File: src/rtl/mux_pkg.sv
// Shared definitions for the arbitrating output-register mux.
package mux_pkg;

    // Channel selection policy.
    typedef enum logic {
        MODE_SEL = 1'b0,
        MODE_RR  = 1'b1
    } mode_e;

    localparam int unsigned DEFAULT_N = 4;
    localparam int unsigned DEFAULT_W = 32;

endpackage

File: src/rtl/rr_pick.sv
// Combinational round-robin picker: first requester after ptr, wrapping at N-1.
module rr_pick
    import mux_pkg::*;
#(
    parameter int unsigned  N  = DEFAULT_N,
    localparam int unsigned SW = $clog2(N)
) (
    input  logic [N-1:0]  req,
    input  logic [SW-1:0] ptr,
    output logic [SW-1:0] sel,
    output logic          any
);

    // One extra bit so ptr + offset never overflows before the wrap.
    logic [SW:0] idx;

    // Scan offsets N..1 so the smallest offset with a request wins.
    always_comb begin
        sel = '0;
        any = 1'b0;
        idx = '0;
        for (int j = int'(N); j >= 1; j--) begin
            idx = {1'b0, ptr} + (SW + 1)'(j);
            if (idx >= (SW + 1)'(N)) begin
                idx = idx - (SW + 1)'(N);
            end
            if (req[idx[SW-1:0]]) begin
                sel = idx[SW-1:0];
                any = 1'b1;
            end
        end
    end

endmodule

File: src/rtl/arb_mux.sv
// N-to-1 mux into a single-entry output register, select- or round-robin-driven.
module arb_mux
    import mux_pkg::*;
#(
    parameter int unsigned  N    = DEFAULT_N,
    parameter int unsigned  W    = DEFAULT_W,
    parameter mode_e        MODE = MODE_SEL,
    localparam int unsigned SW   = $clog2(N)
) (
    input  logic                clk,
    input  logic                rst,
    input  logic [SW-1:0]       s,
    input  logic [N-1:0]        in_valid,
    input  logic [N-1:0][W-1:0] in_data,
    output logic [N-1:0]        in_ready,
    output logic                out_valid,
    output logic [W-1:0]        out_data,
    output logic [SW-1:0]       out_ch,
    input  logic                out_ready
);

    logic          out_valid_q;
    logic [W-1:0]  out_data_q;
    logic [SW-1:0] out_ch_q;

    logic          load;
    logic          grant;
    logic [SW-1:0] sel;
    logic [W-1:0]  sel_data;

    assign load = !out_valid_q || out_ready;

    if (MODE == MODE_RR) begin : g_rr
        logic [SW-1:0] ptr_q;
        logic          unused_s;

        assign unused_s = ^s;

        rr_pick #(
            .N (N)
        ) u_rr_pick (
            .req (in_valid),
            .ptr (ptr_q),
            .sel (sel),
            .any (grant)
        );

        // Pointer moves only on an accepted transfer; reset gives channel 0 priority.
        always_ff @(posedge clk or negedge rst) begin
            if (!rst) begin
                ptr_q <= SW'(N - 1);
            end else if (load && grant) begin
                ptr_q <= sel;
            end
        end
    end else begin : g_sel
        // Zero-padded request vector makes selects >= N read as "no request".
        logic [(1 << SW)-1:0] valid_ext;

        // Pad in_valid up to the full select range.
        always_comb begin
            valid_ext          = '0;
            valid_ext[N-1:0]   = in_valid;
        end

        assign sel   = s;
        assign grant = valid_ext[s];
    end

    // Data mux and one-hot accept; in_ready is held low while in reset.
    always_comb begin
        sel_data = '0;
        in_ready = '0;
        for (int i = 0; i < int'(N); i++) begin
            if (sel == SW'(i)) begin
                sel_data    = in_data[i];
                in_ready[i] = rst && load && grant;
            end
        end
    end

    // Output register: load on transfer, empty when free with nothing granted.
    always_ff @(posedge clk or negedge rst) begin
        if (!rst) begin
            out_valid_q <= 1'b0;
            out_data_q  <= '0;
            out_ch_q    <= '0;
        end else if (load) begin
            if (grant) begin
                out_valid_q <= 1'b1;
                out_data_q  <= sel_data;
                out_ch_q    <= sel;
            end else begin
                out_valid_q <= 1'b0;
            end
        end
    end

    assign out_valid = out_valid_q;
    assign out_data  = out_data_q;
    assign out_ch    = out_ch_q;

endmodule

File: config.mk
export PLATFORM = asap7
export DESIGN_NAME = arb_mux
export DESIGN_NICKNAME = d
export VERILOG_FILES = /design/src/rtl/mux_pkg.sv /design/src/rtl/rr_pick.sv /design/src/rtl/arb_mux.sv
export SDC_FILE = /design/constraint.sdc
export NUM_CORES = 1
export LEC_CHECK = 0
export ABC_AREA = 1
export ABC_CLOCK_PERIOD_IN_PS = 210
export BUFFER_PORTS_ARGS = -buffer_cell BUFx2_ASAP7_75t_R
export CAP_MARGIN = 20
export CORE_MARGIN = 2
export CORE_UTILIZATION = 44
export CORNER = TC
export CTS_BUF_LIST = BUFx16f_ASAP7_75t_R
export DETAILED_ROUTE_END_ITERATION = 12
export PLACE_DENSITY = 0.79
export SYNTH_ARGS = -nofsm -noshare
export SYNTH_HDL_FRONTEND = slang
export SYNTH_SLANG_ARGS = --single-unit
File: constraint.sdc
# times in ps, capacitances in fF
create_clock -name clk -period 210 [get_ports clk]
set_input_delay 10.5 -clock clk [delete_from_list [all_inputs] [get_ports clk]]
set_output_delay 10.5 -clock clk [all_outputs]
set_load 2 [all_outputs]
File: asap7_excerpts/config.mk
# Some lines of asap7/config.mk
# The design's config.mk overrides what is set with ?=.
export DONT_USE_CELLS          = *x1p*_ASAP7* *xp*_ASAP7*
export DONT_USE_CELLS          += SDF* ICG*
export PLACE_DENSITY ?= 0.60
export MIN_ROUTING_LAYER       ?= M2
export MIN_CLK_ROUTING_LAYER   ?= M4
export MAX_ROUTING_LAYER       ?= M7
File: asap7_excerpts/tech.lef
# Some lines of asap7/lef/asap7_tech_1x_201209.lef
LAYER M1
  TYPE ROUTING ;
  DIRECTION VERTICAL ;
  PITCH 0.036 ;
  WIDTH 0.018 ;
END M1
LAYER M2
  TYPE ROUTING ;
  DIRECTION HORIZONTAL ;
  WIDTH 0.018 ;
  PITCH 0.045 0.036 ;
END M2
LAYER M3
  TYPE ROUTING ;
  DIRECTION VERTICAL ;
  PITCH 0.036 ;
  WIDTH 0.018 ;
END M3
LAYER M4
  TYPE ROUTING ;
  DIRECTION HORIZONTAL ;
  PITCH 0.048 ;
  WIDTH 0.024 ;
END M4
LAYER M5
  TYPE ROUTING ;
  DIRECTION VERTICAL ;
  PITCH 0.048 ;
  WIDTH 0.024 ;
END M5
LAYER M6
  TYPE ROUTING ;
  DIRECTION HORIZONTAL ;
  PITCH 0.064 ;
  WIDTH 0.032 ;
END M6
LAYER M7
  TYPE ROUTING ;
  DIRECTION VERTICAL ;
  PITCH 0.064 ;
  WIDTH 0.032 ;
  TYPE ROUTING ;
  DIRECTION VERTICAL ;
END M7
# Some lines of asap7/lef/asap7sc7p5t_28_R_1x_220121a.lef
SITE asap7sc7p5t
  CLASS CORE ;
  SIZE 0.054 BY 0.270 ;
END asap7sc7p5t
File: asap7_excerpts/setRC.tcl
# Some lines of asap7/setRC.tcl
# Resistance in kohm and capacitance in fF, per um of wire. Final timing uses extracted values instead.
set_layer_rc -layer M2 -resistance 4.62311E-02 -capacitance 1.84542E-01
set_layer_rc -layer M3 -resistance 3.63251E-02 -capacitance 1.53955E-01
set_layer_rc -layer M4 -resistance 2.03083E-02 -capacitance 1.89434E-01
set_layer_rc -layer M5 -resistance 1.93005E-02 -capacitance 1.71593E-01
set_layer_rc -layer M6 -resistance 1.18619E-02 -capacitance 1.76146E-01
set_layer_rc -layer M7 -resistance 1.25311E-02 -capacitance 1.47030E-01
set_wire_rc -signal -resistance 3.23151E-02 -capacitance 1.73323E-01
set_wire_rc -clock -resistance 5.13971E-02 -capacitance 1.44549E-01
File: asap7_excerpts/cells.lib
/* An excerpt, not the whole library; the values are those that the flow read. It holds, for a
   selection of cell families, the type with the most instances after synthesis (run 1). Some cells
   of the worst setup path after synthesis (run 1) are included. Some of that path's arcs have their
   delay table, with only the index points near the path's slews and loads. Of an arc's conditions,
   only those that set its delay on the path are kept. All files have the units and conditions of
   the first. Other cells, attributes and tables are omitted. */
/* asap7/lib/NLDM/asap7sc7p5t_AO_RVT_TT_nldm_211120.lib.gz */
library (asap7sc7p5t_AO_RVT_TT_nldm_211120) {
  delay_model : table_lookup;
  capacitive_load_unit (1,ff);
  leakage_power_unit : "1pW";
  time_unit : "1ps";
  voltage_unit : "1V";
  nom_temperature : 25;
  nom_voltage : 0.7;
  operating_conditions (PVT_0P7V_25C) {
    process : 1;
    temperature : 25;
    voltage : 0.7;
  }
  lu_table_template (delay_template_7x7_x1) {
    variable_1 : input_net_transition;
    variable_2 : total_output_net_capacitance;
  }
  cell (AOI21x1_ASAP7_75t_R) {
    area : 0.11664;
    leakage_power () {
      value : 126.959;
    }
    pin (Y) {
      direction : output;
      function : "(!A1 * !B) + (!A2 * !B)";
      timing () {
        related_pin : "B";
        timing_sense : negative_unate;
        timing_type : combinational;
        when : "(A1 * !A2)";
        cell_rise (delay_template_7x7_x1) {
          index_1 ("20, 40");
          index_2 ("2.88, 5.76, 11.52");
          values ( \
            "23.5692, 34.8207, 57.2122", \
            "30.0869, 41.5055, 63.7484" \
          );
        }
      }
    }
    pin (A1) {
      direction : input;
      capacitance : 1.11252;
      rise_capacitance : 1.09883;
      fall_capacitance : 1.11252;
    }
    pin (A2) {
      direction : input;
      capacitance : 0.963289;
      rise_capacitance : 0.963289;
      fall_capacitance : 0.962465;
    }
    pin (B) {
      direction : input;
      capacitance : 1.13437;
      rise_capacitance : 1.13437;
      fall_capacitance : 1.1324;
    }
  }
}
/* asap7/lib/NLDM/asap7sc7p5t_INVBUF_RVT_TT_nldm_220122.lib.gz */
library (asap7sc7p5t_INVBUF_RVT_TT_nldm_211120) {
  lu_table_template (delay_template_7x7_x1) {
    variable_1 : input_net_transition;
    variable_2 : total_output_net_capacitance;
  }
  cell (BUFx6f_ASAP7_75t_R) {
    area : 0.1458;
    pin (Y) {
      direction : output;
      function : "A";
      timing () {
        related_pin : "A";
        timing_sense : positive_unate;
        timing_type : combinational;
        cell_rise (delay_template_7x7_x1) {
          index_1 ("40, 80");
          index_2 ("5.76, 11.52");
          values ( \
            "27.1907, 31.4782", \
            "34.1041, 38.4662" \
          );
        }
      }
    }
    pin (A) {
      direction : input;
      capacitance : 1.20287;
      rise_capacitance : 1.20169;
      fall_capacitance : 1.20287;
    }
  }
  cell (INVx1_ASAP7_75t_R) {
    area : 0.04374;
    leakage_power () {
      value : 51.1588;
    }
    pin (Y) {
      direction : output;
      function : "!A";
    }
    pin (A) {
      direction : input;
      capacitance : 0.619928;
      rise_capacitance : 0.619928;
      fall_capacitance : 0.619647;
    }
  }
}
/* asap7/lib/NLDM/asap7sc7p5t_SEQ_RVT_TT_nldm_220123.lib */
library (asap7sc7p5t_SEQ_RVT_TT_nldm_220123) {
  lu_table_template (delay_template_7x7) {
    variable_1 : input_net_transition;
    variable_2 : total_output_net_capacitance;
  }
  cell (DFFASRHQNx1_ASAP7_75t_R) {
    area : 0.37908;
    pin (QN) {
      direction : output;
      function : "IQN";
      timing () {
        related_pin : "CLK";
        timing_sense : non_unate;
        timing_type : rising_edge;
        cell_rise (delay_template_7x7) {
          index_1 ("5, 10");
          index_2 ("1.44, 2.88");
          values ( \
            "56.4726, 65.0016", \
            "58.1956, 66.7304" \
          );
        }
      }
    }
    pin (CLK) {
      direction : input;
      capacitance : 0.462899;
      rise_capacitance : 0.462899;
      fall_capacitance : 0.461096;
    }
    pin (D) {
      direction : input;
      capacitance : 0.561679;
      rise_capacitance : 0.561679;
      fall_capacitance : 0.558755;
    }
    pin (RESETN) {
      direction : input;
      capacitance : 0.73979;
      rise_capacitance : 0.73979;
      fall_capacitance : 0.737324;
    }
    pin (SETN) {
      direction : input;
      capacitance : 1.07945;
      rise_capacitance : 1.07724;
      fall_capacitance : 1.07945;
    }
    ff (IQN,IQNN) {
      clear : "!SETN";
      clocked_on : "CLK";
      next_state : "!D";
      preset : "!RESETN";
    }
  }
}
/* asap7/lib/NLDM/asap7sc7p5t_SIMPLE_RVT_TT_nldm_211120.lib.gz */
library (asap7sc7p5t_SIMPLE_RVT_TT_nldm_211120) {
  lu_table_template (delay_template_7x7_x1) {
    variable_1 : input_net_transition;
    variable_2 : total_output_net_capacitance;
  }
  cell (NAND2x1_ASAP7_75t_R) {
    area : 0.08748;
    leakage_power () {
      value : 91.2355;
    }
    pin (Y) {
      direction : output;
      function : "(!A) + (!B)";
    }
    pin (A) {
      direction : input;
      capacitance : 0.990183;
      rise_capacitance : 0.990183;
      fall_capacitance : 0.953971;
    }
    pin (B) {
      direction : input;
      capacitance : 0.990331;
      rise_capacitance : 0.988843;
      fall_capacitance : 0.990331;
    }
  }
  cell (NOR2x1_ASAP7_75t_R) {
    area : 0.08748;
    leakage_power () {
      value : 82.0628;
    }
    pin (Y) {
      direction : output;
      function : "(!A * !B)";
      timing () {
        related_pin : "A";
        timing_sense : negative_unate;
        timing_type : combinational;
        cell_fall (delay_template_7x7_x1) {
          index_1 ("20, 40");
          index_2 ("1.44, 2.88, 5.76");
          values ( \
            "16.4268, 21.2972, 30.6636", \
            "21.9899, 28.065, 37.7846" \
          );
        }
      }
    }
    pin (A) {
      direction : input;
      capacitance : 1.00136;
      rise_capacitance : 0.963743;
      fall_capacitance : 1.00136;
    }
    pin (B) {
      direction : input;
      capacitance : 1.01718;
      rise_capacitance : 1.01718;
      fall_capacitance : 1.01471;
    }
  }
}
# After elaboration in Yosys (flattened, before gate mapping)
# Index checks and enable logic that the tools add are counted.
# classes
magnitude_cmp	1
eq_ne	3
muxes	11
n_reduce_logical	6
# ops
operator	count
$mux W32	4
$mux W1	6
$eq A2 B2 Y1 const B	2
$lt A2 B3 Y1 const B	1
$bmux W1 S2	1
$eq A2 B1 Y1 const B	1
$logic_and A1 B1 Y1	2
$logic_not A2 Y1	1
$reduce_and A2 Y1	1
$logic_not A1 Y1	1
$logic_or A1 B1 Y1	1
# word_totals
reg_bits	35
wordCells	24

# Depth between registers and ports, before layout
# Gate-level depths: netlist (run 1).
# logic_depth
ltp_word	5
ltp_mapped	9

# Worst setup path after synthesis (run 1)
# Ideal clock, no wire load.
# synth_path
kind	flip-flop to flip-flop
from	register out_valid_q, in the netlist out_valid
to	register out_ch_q[0], in the netlist out_ch[0]
arrival_ps	184.2
required_time_ps	188.2
setup_slack_ps	4.1
path_stages_with_launch	6
path_cell_list	DFFASRHQNx1 NOR2x1 AOI21x1 BUFx6f NAND2x1 NAND2x1
# synth_between
elab_chain_cells	3
# synth_rtl
element	line	text
from (decl)	arb_mux.sv:22	logic out_valid_q;
from (signal assigned)	arb_mux.sv:85	out_valid_q <= 1'b0;
from (signal assigned)	arb_mux.sv:90	out_valid_q <= 1'b1;
from (signal assigned)	arb_mux.sv:94	out_valid_q <= 1'b0;
$logic_not A1 Y1	arb_mux.sv:31	assign load = !out_valid_q || out_ready;
$logic_or A1 B1 Y1	arb_mux.sv:31	
$reduce_and A2 Y1 (no line)	-	
to (signal assigned)	arb_mux.sv:92	out_ch_q <= sel;
to (decl)	arb_mux.sv:24	logic [SW-1:0] out_ch_q;
# No other way between the ends.
# A chain may end at the register's enable or synchronous reset.

# Final worst setup path (run 1)
# layout_path
from	register out_valid_q, in the netlist out_valid
to	output in_ready[1]
# layout_between
elab_chain_cells	5
# layout_rtl
element	line	text
$logic_not A1 Y1	arb_mux.sv:31	
$logic_or A1 B1 Y1	arb_mux.sv:31	
$logic_and A1 B1 Y1 (2 in series)	arb_mux.sv:77	in_ready[i] = rst && load && grant;
$mux W1	arb_mux.sv:75	if (sel == SW'(i)) begin
to (decl)	arb_mux.sv:15	output logic [N-1:0] in_ready,
# No other way between the ends.

# Cells and area after synthesis (run 1), for the excerpt's cell types
# synth_cells_by_type
cell_type	count	total_area_um2
NAND2x1	112	9.798
AOI21x1	86	10.031
INVx1	50	2.187
NOR2x1	48	4.199
DFFASRHQNx1	35	13.268
BUFx6f	9	1.312
types not in the excerpt (12)	67	6.284
total	407	47.079

# Slew, load and delay along the worst setup path after synthesis (run 1)
# Ideal clock, no wire load.
# synth_launch
kind	flip-flop to flip-flop
launch_clock_arrival_ps	0.0
# synth_path_arcs
cell_type	arc	edge_in_out	in_slew_ps	load_fF	cell_delay_ps	out_arrival_ps
DFFASRHQNx1	CLK to QN	rise to rise	0.0	1.58	55.6	55.6
NOR2x1	A to Y	rise to fall	27.6	2.31	21.7	77.3
AOI21x1	B to Y	fall to rise	24.4	8.55	47.1	124.5
BUFx6f	A to Y	rise to rise	79.8	9.89	37.2	161.7
NAND2x1	B to Y	rise to fall	20.7	0.99	11.4	173.1
NAND2x1	B to Y	fall to rise	15.3	0.56	11.1	184.2
# synth_path_end
arrival_ps	184.2
required_time_ps	188.2
setup_slack_ps	4.1

==> impl_summary.log, run 1 <==
[metrics] DIE AREA: 206 sq um
[metrics] clock network power share: 28.6%
[metrics] GR Util All Layers: 8.23%
[metrics] combinational group share of total power: 44.0%
[metrics] post-synthesis instance total: 407
[metrics] overflow left after global routing: 0
[metrics] Clock Tree Buf Depth: 2
[metrics] sequential cell area fraction in the yosys report: 28.2%
[metrics] ranking of synthesized cells by instance count: NAND2x1_ASAP7_75t_R, AOI21x1_ASAP7_75t_R, INVx1_ASAP7_75t_R
[metrics] library cell with the highest instance count after synthesis: NAND2x1_ASAP7_75t_R
[metrics] residual DRC count: 0
[metrics] Routed wire per std cell: 2.03 um
[metrics] clock-pin slew on the worst setup and hold paths: 11 ps
[metrics] flip-flop and latch area: 13.3 sq um
[metrics] global-route wire length before repair: 2220 um
[metrics] routed wire length: 1420 um
[metrics] summed instance area of the synthesized netlist: 47.1 sq um
[metrics] setup skew after layout: 2.11 ps
[metrics] layout net count: 761
[metrics] dominant cell type by count on the critical path: NOR2x1_ASAP7_75t_R
[metrics] switching share of power: 36.5%
[metrics] overall via count from detail_route: 4200
[metrics] die width: 14.3 um
[metrics] number of violations of the max-capacitance limit: 0
[metrics] setup violators final: 38
[metrics] Worst Setup Slack post-DPL: -3.34 ps
[metrics] VDD IR-drop max: 7.78 mV
[metrics] post-layout worst setup margin: -11.3 ps
[metrics] number of DRC markers in iteration 0: 52
[metrics] minimum clock period: 221 ps
[metrics] synth warn: 1
[metrics] data required time of the critical path: 200 ps
[metrics] combined area of the multi-input logic cells: 28.9 sq um
[metrics] async set-or-reset flop fraction in the synthesized netlist: 100%
[metrics] crit path max-delay cell type: DFFASRHQNx1_ASAP7_75t_R
[metrics] most used flip-flop cell after synthesis: DFFASRHQNx1_ASAP7_75t_R
[metrics] Avg Inst Size Synth: 0.116 sq um
[metrics] cells traversed along the worst timing path: NOR2x1, AOI21x1, NAND2x2, NOR2x1, BUFx3
[metrics] final weighted congestion in routability-driven placement: 0.555
[metrics] via/cell ratio: 6.01
[metrics] clock sink count: 35
[metrics] height of the chip: 14.3 um
[metrics] largest net degree at the start of global routing: 36
[metrics] number of cells in the design after placement: 690
[metrics] cell internal power dissipation: 567 uW
[metrics] Area Overhead vs Synth: 39.7%
[metrics] critical path capture point type: output port
[metrics] effective utilization at floorplan: 45.9%
[metrics] relative slew slack: 64.9%
[metrics] leakage power total: 47.5 nW
[metrics] transition time at the pin with the least slew margin: 112 ps
[metrics] area share of the largest cell type after synthesis: 28.2%
[metrics] RSZ-0062 raised after global routing: true
[metrics] sequential fraction of design power: 27.4%
[metrics] Worst Setup Path Type: reg -> out
[metrics] Inserted Clock Buffers: 5
[metrics] reported net switching power: 327 uW
[metrics] CP arrival: 211 ps
[metrics] violations in the final reports: negative setup slack
[metrics] number of distinct standard cells referenced by the synthesized netlist: 18
[metrics] fmax: 4.52 GHz
[metrics] leading post-synthesis cells by cell area: DFFASRHQNx1_ASAP7_75t_R, AOI21x1_ASAP7_75t_R, NAND2x1_ASAP7_75t_R
[metrics] result of the run: finished with violations
[metrics] Filler Cells Inserted: 608
[metrics] largest fanout of any net on the critical path: 4
[metrics] Port Buffers: 175
[metrics] power per standard cell area: 13600 mW/mm^2
[metrics] Setup crit start kind: register
[metrics] later-pin clock latency in the skew report: 40 ps
[metrics] vias in the first global route: 4177
[metrics] #FFs+latches synth: 35
[metrics] placement-stage cell area: 63.6 sq um
[metrics] Critical Path Max Stage Delay: 62 ps
[metrics] placeable core area: 102 sq um
[metrics] Cell Count, Final, Fillers Out: 699
[metrics] Site Rows: 37
[metrics] part of the cycle the worst path needs: 105%
[metrics] root buffer selected by CTS: BUFx16f_ASAP7_75t_R
[metrics] count of antenna-violating nets left after detailed routing: 0
[metrics] fraction of layout cells with a size suffix above 1: 38.9%
[metrics] Detailed Place HPWL: 1210 um
[metrics] Crit path buffers/inverters: 1
[metrics] family with the most delay on the worst path: simple AND/OR/NAND/NOR gates
[metrics] Hold/Removal Path Class: in -> reg
[metrics] fin. max-slew vios: 0
[metrics] number of H-tree branching levels: 2
[metrics] total count of hold-check failures in the final report: 0
[metrics] TritonCTS clock tree: built
[metrics] I/O pins: 176
[metrics] antenna cells: 0
[metrics] dominant cell type by area after synthesis: DFFASRHQNx1_ASAP7_75t_R
[metrics] cell area after layout: 65.8 sq um
[metrics] number of buffers inserted by hold repair at cts: 0
[metrics] drt first pass iters: 2
[metrics] total chip power: 894 uW
[metrics] Total Neg Setup Slack: -140 ps
state kept, by name, summed over array words and instances (netlist names):
register,count
out_ch,2
out_data,32
out_valid,1
layout make-up:
type / count / area share (%)
Multi-Input combinational cell: 294 / 43.9
Timing Repair Buffer: 200 / 24.0
Sequential cell: 35 / 20.2
Inverter: 53 / 3.61
Tap cell: 74 / 3.28
Clock buffer: 5 / 2.44
Tie cell: 35 / 2.33
Clock inverter: 3 / 0.288
layout by cell type, fill, tap and decap left out, types with 9 or more instances in the layout:
cell type and count:
AOI21x1_ASAP7_75t_R 86, NOR2x1_ASAP7_75t_R 48, INVx1_ASAP7_75t_R 51, BUFx3_ASAP7_75t_R 17, TIEHIx1_ASAP7_75t_R 35, BUFx6f_ASAP7_75t_R 9
DFFASRHQNx1_ASAP7_75t_R 35, NAND2x1_ASAP7_75t_R 111, AND2x2_ASAP7_75t_R 31, BUFx2_ASAP7_75t_R 171
power groups by stage:
stage / registers (mW) / clock network [mW] / logic, mW
6_report: 0.244 / 0.256 / 0.393
5_1_grt: 0.246 / 0.264 / 0.416
4_1_cts: 0.245 / 0.257 / 0.396
3_5_place_dp: 0.247 / 0 / 0.392
3_3_place_gp: 0.247 / 0 / 0.387
2_1_floorplan: 0.245 / 0 / 0.257
per-layer routing:
| metal | track usage (%) | wire [um] | vias to the layer above | part of all wire (%) |
|---|---|---|---|---|
| M1 | - | - | 1643 | - |
| M2 | 16.3 | 466 | 2141 | 33 |
| M7 | 0 | 0 | - | 0 |
| M5 | 4.05 | 119 | 0 | 8.4 |
| M3 | 15.5 | 656 | 319 | 46 |
| M6 | 0 | 0 | 0 | 0 |
| M4 | 4.69 | 180 | 97 | 13 |
through the flow:
step | util (%) | hold WS [ps]
5_1_grt | 64.2 | 11.2
3_5_place_dp | 62.0 | 54.3
2_1_floorplan | - | -10.7
6_report | 64.2 | 11.3
3_3_place_gp | 62.0 | 53.8
4_1_cts | 64.0 | 10.5
worst paths after layout:
path                              start      endpoint  slack, ps  cells past startpoint
max                           out_valid   in_ready[1]        -11                      5
min                        in_data[102]   out_data[6]         11                      5
max reg2reg                   out_valid  out_data[22]         -7                      6
min reg2reg                 out_data[1]   out_data[1]         72                      3
max in group asynchronous           rst  out_data[29]        168                      2
min in group asynchronous           rst  out_data[12]         12                      2
cell families (layout without fill, tap and decap cells):
kind of cell	count (synthesis)	after routing	synth area share, %
and+or+nand+nor	202	202	38.5
AOI/OAI and AO/OA	92	92	22.8
DFF	35	35	28.2
buffers and inverters	77	261	10.5
other	1	35	0.0929
tightest hold or removal path, delay by kind of cell:
family / cells / cell delay (ps)
buf+inv: 1 / 15
compound gates: 1 / 9
simple gates: 3 / 29
repair_timing:
action,4_1_cts,5_1_grt
setup endpoints to repair,4,38
setup buffers,1,0
pin swaps,4,2
resized for setup,8,2
Power figures use the tool's default switching activity.
==> inputs of run 2 (changes only) <==
--- a/config.mk
+++ b/config.mk
@@ -9,7 +9,6 @@
 export ABC_CLOCK_PERIOD_IN_PS = 210
 export BUFFER_PORTS_ARGS = -buffer_cell BUFx2_ASAP7_75t_R
 export CAP_MARGIN = 20
-export CORE_MARGIN = 2
 export CORE_UTILIZATION = 44
 export CORNER = TC
 export CTS_BUF_LIST = BUFx16f_ASAP7_75t_R
==> run 2 against run 1 <==
  * The run still ends with negative setup slack unresolved
  * Design area increased by 1.9%
  * Critical endpoint is now out_data[24]
  * Hold slack got worse by 2.1 ps
  * Clock power decreased by 4%
==> impl_summary.log, run 2 (synthesis results as in run 1) <==
[metrics] result of the run: finished with violations
[metrics] violations in the final reports: negative setup slack
[metrics] fin. max-slew vios: 0 (unchanged)
[metrics] setup skew after layout: 2.48 ps (+0.370 ps)
[metrics] data required time of the critical path: 229 ps (+30 ps)
[metrics] transition time at the pin with the least slew margin: 109 ps (-2.91 ps)
[metrics] minimum clock period: 221 ps (-0.734 ps)
[metrics] power per standard cell area: 13400 mW/mm^2 (-1.7%)
[metrics] crit path max-delay cell type: DFFASRHQNx1_ASAP7_75t_R
[metrics] die width: 12.3 um (-14%)
[metrics] height of the chip: 12.3 um (-14%)
[metrics] Critical Path Max Stage Delay: 62 ps (about the same)
[metrics] root buffer selected by CTS: BUFx16f_ASAP7_75t_R
[metrics] cells traversed along the worst timing path: NOR2x1, BUFx3, INVx2, OAI21x1, BUFx6f, NAND2x1, NAND2x1
[metrics] clock-pin slew on the worst setup and hold paths: 10 ps (about the same)
[metrics] setup violators final: 26 (-32%)
[metrics] flip-flop count of the largest register after layout: 32 (unchanged)
[metrics] leakage power total: 49.5 nW (+4.1%)
[metrics] RSZ-0062 raised after global routing: true
[metrics] residual DRC count: 0 (unchanged)
[metrics] largest fanout of any net on the critical path: 16 (+12)
[metrics] number of violations of the max-capacitance limit: 0 (unchanged)
[metrics] DIE AREA: 152 sq um (-26%)
[metrics] routed wire length: 1220 um (-14%)
[metrics] count of antenna-violating nets left after detailed routing: 0 (unchanged)
[metrics] TritonCTS clock tree: built
[metrics] CP arrival: 240 ps (+29 ps)
[metrics] Worst Setup Path Type: reg -> reg
[metrics] overall via count from detail_route: 4132 (-1.6%)
[metrics] overflow left after global routing: 0 (unchanged)
[metrics] final weighted congestion in routability-driven placement: 0.539 (-2.8%)
[metrics] Crit path buffers/inverters: 3 (+2)
[metrics] relative slew slack: 65.9% (+0.91 points)
[metrics] total count of hold-check failures in the final report: 0 (unchanged)
[metrics] Setup crit start kind: register
[metrics] number of cells in the design after placement: 691 (+0.14%)
[metrics] amount of wire on M3 after detailed routing: 554 um (-16%)
[metrics] number of DRC markers in iteration 0: 41 (-21%)
[metrics] Detailed Place HPWL: 996 um (-18%)
[metrics] VDD IR-drop max: 5.18 mV (-33%)
[metrics] antenna cells: 0 (unchanged)
[metrics] post-layout worst setup margin: -10.5 ps (+0.734 ps)
[metrics] placeable core area: 106 sq um (+3.2%)
[metrics] I/O pins: 176 (unchanged)
[metrics] Site Rows: 38 (+2.7%)
[metrics] fraction of layout cells with a size suffix above 1: 40.6% (+1.7 points)
[metrics] drt first pass iters: 3 (+1)
[metrics] wire length on M2: 428 um (-8.2%)
[metrics] Routed wire per std cell: 1.73 um (-15%)
[metrics] family with the most delay on the worst path: buffers and inverters
[metrics] critical path capture point type: register
[metrics] effective utilization at floorplan: 44.5% (-1.4 points)
[metrics] global-route wire length before repair: 1910 um (-14%)
[metrics] later-pin clock latency in the skew report: 40 ps (about the same)
[metrics] Cell Count, Final, Fillers Out: 704 (+0.72%)
[metrics] Worst Setup Slack post-DPL: -5.19 ps (-1.85 ps)
[metrics] Inserted Clock Buffers: 5 (unchanged)
[metrics] clock sink count: 35 (unchanged)
[metrics] GR Util All Layers: 9.67% (+1.4 points)
[metrics] part of the cycle the worst path needs: 105% (-0.35 points)
[metrics] Area Overhead vs Synth: 42.3%
[metrics] fmax: 4.53 GHz (+0.33%)
[metrics] number of H-tree branching levels: 2 (unchanged)
[metrics] most used cells in the layout excluding fill and tap cells: BUFx2_ASAP7_75t_R, NAND2x1_ASAP7_75t_R, AOI21x1_ASAP7_75t_R
[metrics] Port Buffers: 175 (unchanged)
[metrics] routed length on M4: 152 um (-16%)
[metrics] dominant cell type by count on the critical path: NAND2x1_ASAP7_75t_R
[metrics] layout net count: 765 (+0.53%)
[metrics] most common cell after layout, fill and taps aside: BUFx2_ASAP7_75t_R
[metrics] largest net degree at the start of global routing: 36 (unchanged)
[metrics] vias in the first global route: 4214 (+0.89%)
[metrics] Clock Tree Buf Depth: 2 (unchanged)
[metrics] via/cell ratio: 5.87 (-2.3%)
[metrics] Hold/Removal Path Class: in -> async
-- run 2: changes by cell type in the layout (fill, tap and decap cells not counted) --
cell,before,now
INVx2_ASAP7_75t_R,3,5
BUFx6f_ASAP7_75t_R,9,12
INVx1_ASAP7_75t_R,51,49
NAND2x2_ASAP7_75t_R,1,8
BUFx12f_ASAP7_75t_R,1,3
INVx4_ASAP7_75t_R,1,0
BUFx3_ASAP7_75t_R,17,18
BUFx4f_ASAP7_75t_R,2,0
NAND2x1_ASAP7_75t_R,111,104
-- run 2: through the flow --
step	TNS [ps]	area, sq um	utilization [%]	hold WS (ps)	power (mW)
after floorplan	0	48.6	-	-10.7	0.503
after global placement	0	63.6	60.1	52.2	0.629
after detailed placement	-32.5	63.6	60.1	51.5	0.634
after CTS	-75.0	65.9	62.3	9.20	0.887
after global routing	-402	67.0	63.3	11.8	0.926
final	-186	67.0	63.3	9.22	0.895
-- run 2: per-layer routing --
layer / GRT usage (%) / up-vias
M4: 4.50 / 96
M7: 0 / -
M1: - / 1650
M5: 3.48 / 2
M3: 18.6 / 291
M6: 0 / 0
M2: 21.0 / 2093
-- run 2: worst register-to-register path: cells and delay by family, from the launching register on --
| family | cells | stage delay, ps |
|---|---|---|
| buf+inv | 3 | 66 |
| flops | 1 | 62 |
| compound gates | 1 | 14 |
| simple gates | 3 | 58 |
-- run 2: cell type report --
class                      instances  area (sq um)
clock inverter                     2         0.117
tie                               35          1.53
fill                             592          38.8
sequential                        35          13.3
clock buffer                       5          1.60
multi-input combinational        294          29.3
timing repair buffer             204          16.6
tap                               76          2.22
inverter                          53          2.39
-- run 2: power by group --
part / leakage (nW) / total (mW) / switching, mW / internal, mW
clock: 2.66 / 0.245 / 0.0791 / 0.166
sequential: 5.97 / 0.244 / 0.0136 / 0.231
combinational: 40.8 / 0.405 / 0.230 / 0.175
-- run 2: path summary, 6_finish.rpt --
check | depth (start not counted) | slack (ps) | endpoint | from
setup / recovery | 7 | -11 | out_data[24] | out_valid
hold / removal | 2 | 9 | out_data[15] | rst
setup reg to reg | 7 | -11 | out_data[24] | out_valid
hold reg to reg | 3 | 68 | out_data[5] | out_data[5]
max in group asynchronous | 2 | 170 | out_data[25] | rst
min in group clk | 5 | 11 | out_data[16] | in_data[112]
-- run 2: repair_timing --
| item | 4_1_cts | 5_1_grt |
|---|---|---|
| setup endpoints to repair | 4 | 38 |
| setup buffers | 2 | 1 |
| hold buffers | 0 | 0 |
| resized for setup | 8 | 16 |
| gates cloned | 0 | 3 |
| pin swaps | 5 | 17 |
==> inputs of run 3 (changes only) <==
--- a/config.mk
+++ b/config.mk
@@ -13,6 +13,7 @@
 export CORNER = TC
 export CTS_BUF_LIST = BUFx16f_ASAP7_75t_R
 export DETAILED_ROUTE_END_ITERATION = 12
+export MAX_ROUTING_LAYER = M5
 export PLACE_DENSITY = 0.79
 export SYNTH_ARGS = -nofsm -noshare
 export SYNTH_HDL_FRONTEND = slang
==> run 3 against run 2 <==
  * The run still ends with negative setup slack unresolved
  * Via count shrank 2.5%
  * Largest power group unchanged
  * Clock power is essentially flat
  * Sequential share of layout area grew 0.36 points
  * Total power shrank 1.8%
  * Design area shrank 1.8%
  * Core utilization shrank 1.1 points
==> impl_summary.log, run 3 (synthesis results as in run 1) <==
[metrics] WHS: 9.09 ps (-0.138 ps)
[metrics] Detailed Place HPWL: 992 um (-0.42%)
[metrics] largest fanout of any net on the critical path: 18 (+2)
[metrics] fmax: 4.54 GHz (+0.15%)
[metrics] fraction of layout cells with a size suffix above 1: 39.1% (-1.5 points)
[metrics] GR Util All Layers: 12.4% (+2.8 points)
[metrics] violations in the final reports: negative setup slack
[metrics] placeable core area: 106 sq um (unchanged)
[metrics] most used cells in the layout excluding fill and tap cells: BUFx2_ASAP7_75t_R, NAND2x1_ASAP7_75t_R, AOI21x1_ASAP7_75t_R
[metrics] number of H-tree branching levels: 2 (unchanged)
[metrics] amount of wire on M3 after detailed routing: 530 um (-4.3%)
[metrics] Worst Setup Path Type: reg -> reg
[metrics] overflow left after global routing: 0 (unchanged)
[metrics] overall via count from detail_route: 4030 (-2.5%)
[metrics] antenna cells: 0 (unchanged)
[metrics] Inserted Clock Buffers: 5 (unchanged)
[metrics] CP arrival: 239 ps (about the same)
[metrics] largest net degree at the start of global routing: 36 (unchanged)
[metrics] later-pin clock latency in the skew report: 40 ps (about the same)
[metrics] Routed wire per std cell: 1.68 um (-3.1%)
[metrics] residual DRC count: 0 (unchanged)
[metrics] DIE AREA: 152 sq um (unchanged)
[metrics] placement-stage cell area: 63.6 sq um (unchanged)
[metrics] global-route wire length before repair: 1890 um (-1.5%)
[metrics] data required time of the critical path: 229 ps (about the same)
[metrics] drt first pass iters: 4 (+1)
[metrics] routed wire length: 1170 um (-3.6%)
[metrics] routed length on M4: 142 um (-6.6%)
[metrics] critical path capture point type: register
[metrics] total chip power: 879 uW (-1.8%)
[metrics] number of DRC markers in iteration 0: 45 (+9.8%)
[metrics] effective utilization at floorplan: 44.5% (unchanged)
[metrics] final weighted congestion in routability-driven placement: 0.588 (+9.0%)
[metrics] most common cell after layout, fill and taps aside: BUFx2_ASAP7_75t_R
[metrics] result of the run: finished with violations
[metrics] number of buffers inserted by hold repair at cts: 0 (unchanged)
[metrics] die width: 12.3 um (unchanged)
[metrics] clock-pin slew on the worst setup and hold paths: 10 ps (about the same)
[metrics] relative slew slack: 66.8% (+0.97 points)
[metrics] I/O pins: 176 (unchanged)
[metrics] Setup crit start kind: register
[metrics] minimum clock period: 220 ps (-0.334 ps)
[metrics] VDD IR-drop max: 4.81 mV (-7.1%)
[metrics] count of antenna-violating nets left after detailed routing: 0 (unchanged)
[metrics] TritonCTS clock tree: built
[metrics] leakage power total: 47.6 nW (-3.8%)
[metrics] wire length on M2: 417 um (-2.6%)
[metrics] number of violations of the max-capacitance limit: 0 (unchanged)
[metrics] part of the cycle the worst path needs: 105% (-0.16 points)
[metrics] height of the chip: 12.3 um (unchanged)
[metrics] post-layout worst setup margin: -10.2 ps (+0.334 ps)
[metrics] setup skew after layout: 2.71 ps (+0.231 ps)
[metrics] Hold/Removal Path Class: in -> async
[metrics] total count of hold-check failures in the final report: 0 (unchanged)
[metrics] setup violators final: 25 (-3.8%)
[metrics] transition time at the pin with the least slew margin: 106 ps (-3.09 ps)
[metrics] vias in the first global route: 4196 (-0.43%)
[metrics] fin. max-slew vios: 0 (unchanged)
[metrics] cell area after layout: 65.8 sq um (-1.8%)
[metrics] RSZ-0062 raised after global routing: true
[metrics] Site Rows: 38 (unchanged)
[metrics] clock sink count: 35 (unchanged)
[metrics] flip-flop count of the largest register after layout: 32 (unchanged)
[metrics] Clock Tree Buf Depth: 2 (unchanged)
[metrics] layout net count: 761 (-0.52%)
[metrics] Area Overhead vs Synth: 39.8%
[metrics] via/cell ratio: 5.76 (-1.9%)
[metrics] root buffer selected by CTS: BUFx16f_ASAP7_75t_R
[metrics] Port Buffers: 175 (unchanged)
[metrics] power per standard cell area: 13400 mW/mm^2 (about the same)
## run 3: area by class of cell
class	instances	area [sq um]
fill	640	40.0
multi-input combinational	294	29.0
timing repair buffer	200	15.8
sequential	35	13.3
inverter	53	2.38
tap	76	2.22
clock buffer	5	1.60
tie	35	1.53
clock inverter	2	0.117
## run 3: timing repair
action / CTS / global route
endpoints found under the hold margin: 0 / 0
pin swaps: 4 / 4
gates resized for setup: 6 / 1
setup buffers: 2 / 0
setup endpoints to repair: 4 / 38
## run 3: path summary, 6_finish.rpt
kind | startpoint | to | slack [ps] | depth (start not counted)
min in group clk | in_data[112] | out_data[16] | 10 | 5
hold / removal | rst | out_data[15] | 9 | 2
setup reg to reg | out_valid | out_data[2] | -10 | 7
setup / recovery | out_valid | out_data[2] | -10 | 7
max in group asynchronous | rst | out_data[30] | 171 | 2
hold reg to reg | out_ch[0] | out_ch[0] | 73 | 3
## run 3: per-layer routing
metal | share of wire [%] | global-route usage (%)
M5 | 7.2 | 3.50
M6 | 0 | -
M2 | 36 | 20.4
M7 | 0 | -
M3 | 45 | 18.7
M4 | 12 | 4.29
## run 3: power breakdown
part / internal (mW) / switching [mW]
sequential: 0.231 / 0.0136
combinational: 0.167 / 0.222
clock: 0.166 / 0.0792
## run 3: critical path, stage by stage (launching register included)
cell                     delay [ps]
DFFASRHQNx1_ASAP7_75t_R          63
NOR2x1_ASAP7_75t_R               21
BUFx3_ASAP7_75t_R                21
INVx1_ASAP7_75t_R                 9
OAI21x1_ASAP7_75t_R              12
BUFx6f_ASAP7_75t_R               32
NAND2x1_ASAP7_75t_R              17
NAND2x1_ASAP7_75t_R              16
## run 3: stage by stage
stage	setup TNS, ps	std cells	util [%]	setup slack [ps]
2_1_floorplan	0	441	-	4.07
3_3_place_gp	0	691	60.1	2.39
3_5_place_dp	-35.6	691	60.1	-4.34
4_1_cts	-55.1	700	62.2	-9.55
5_1_grt	-418	700	62.2	-16.5
6_report	-119	700	62.2	-10.2
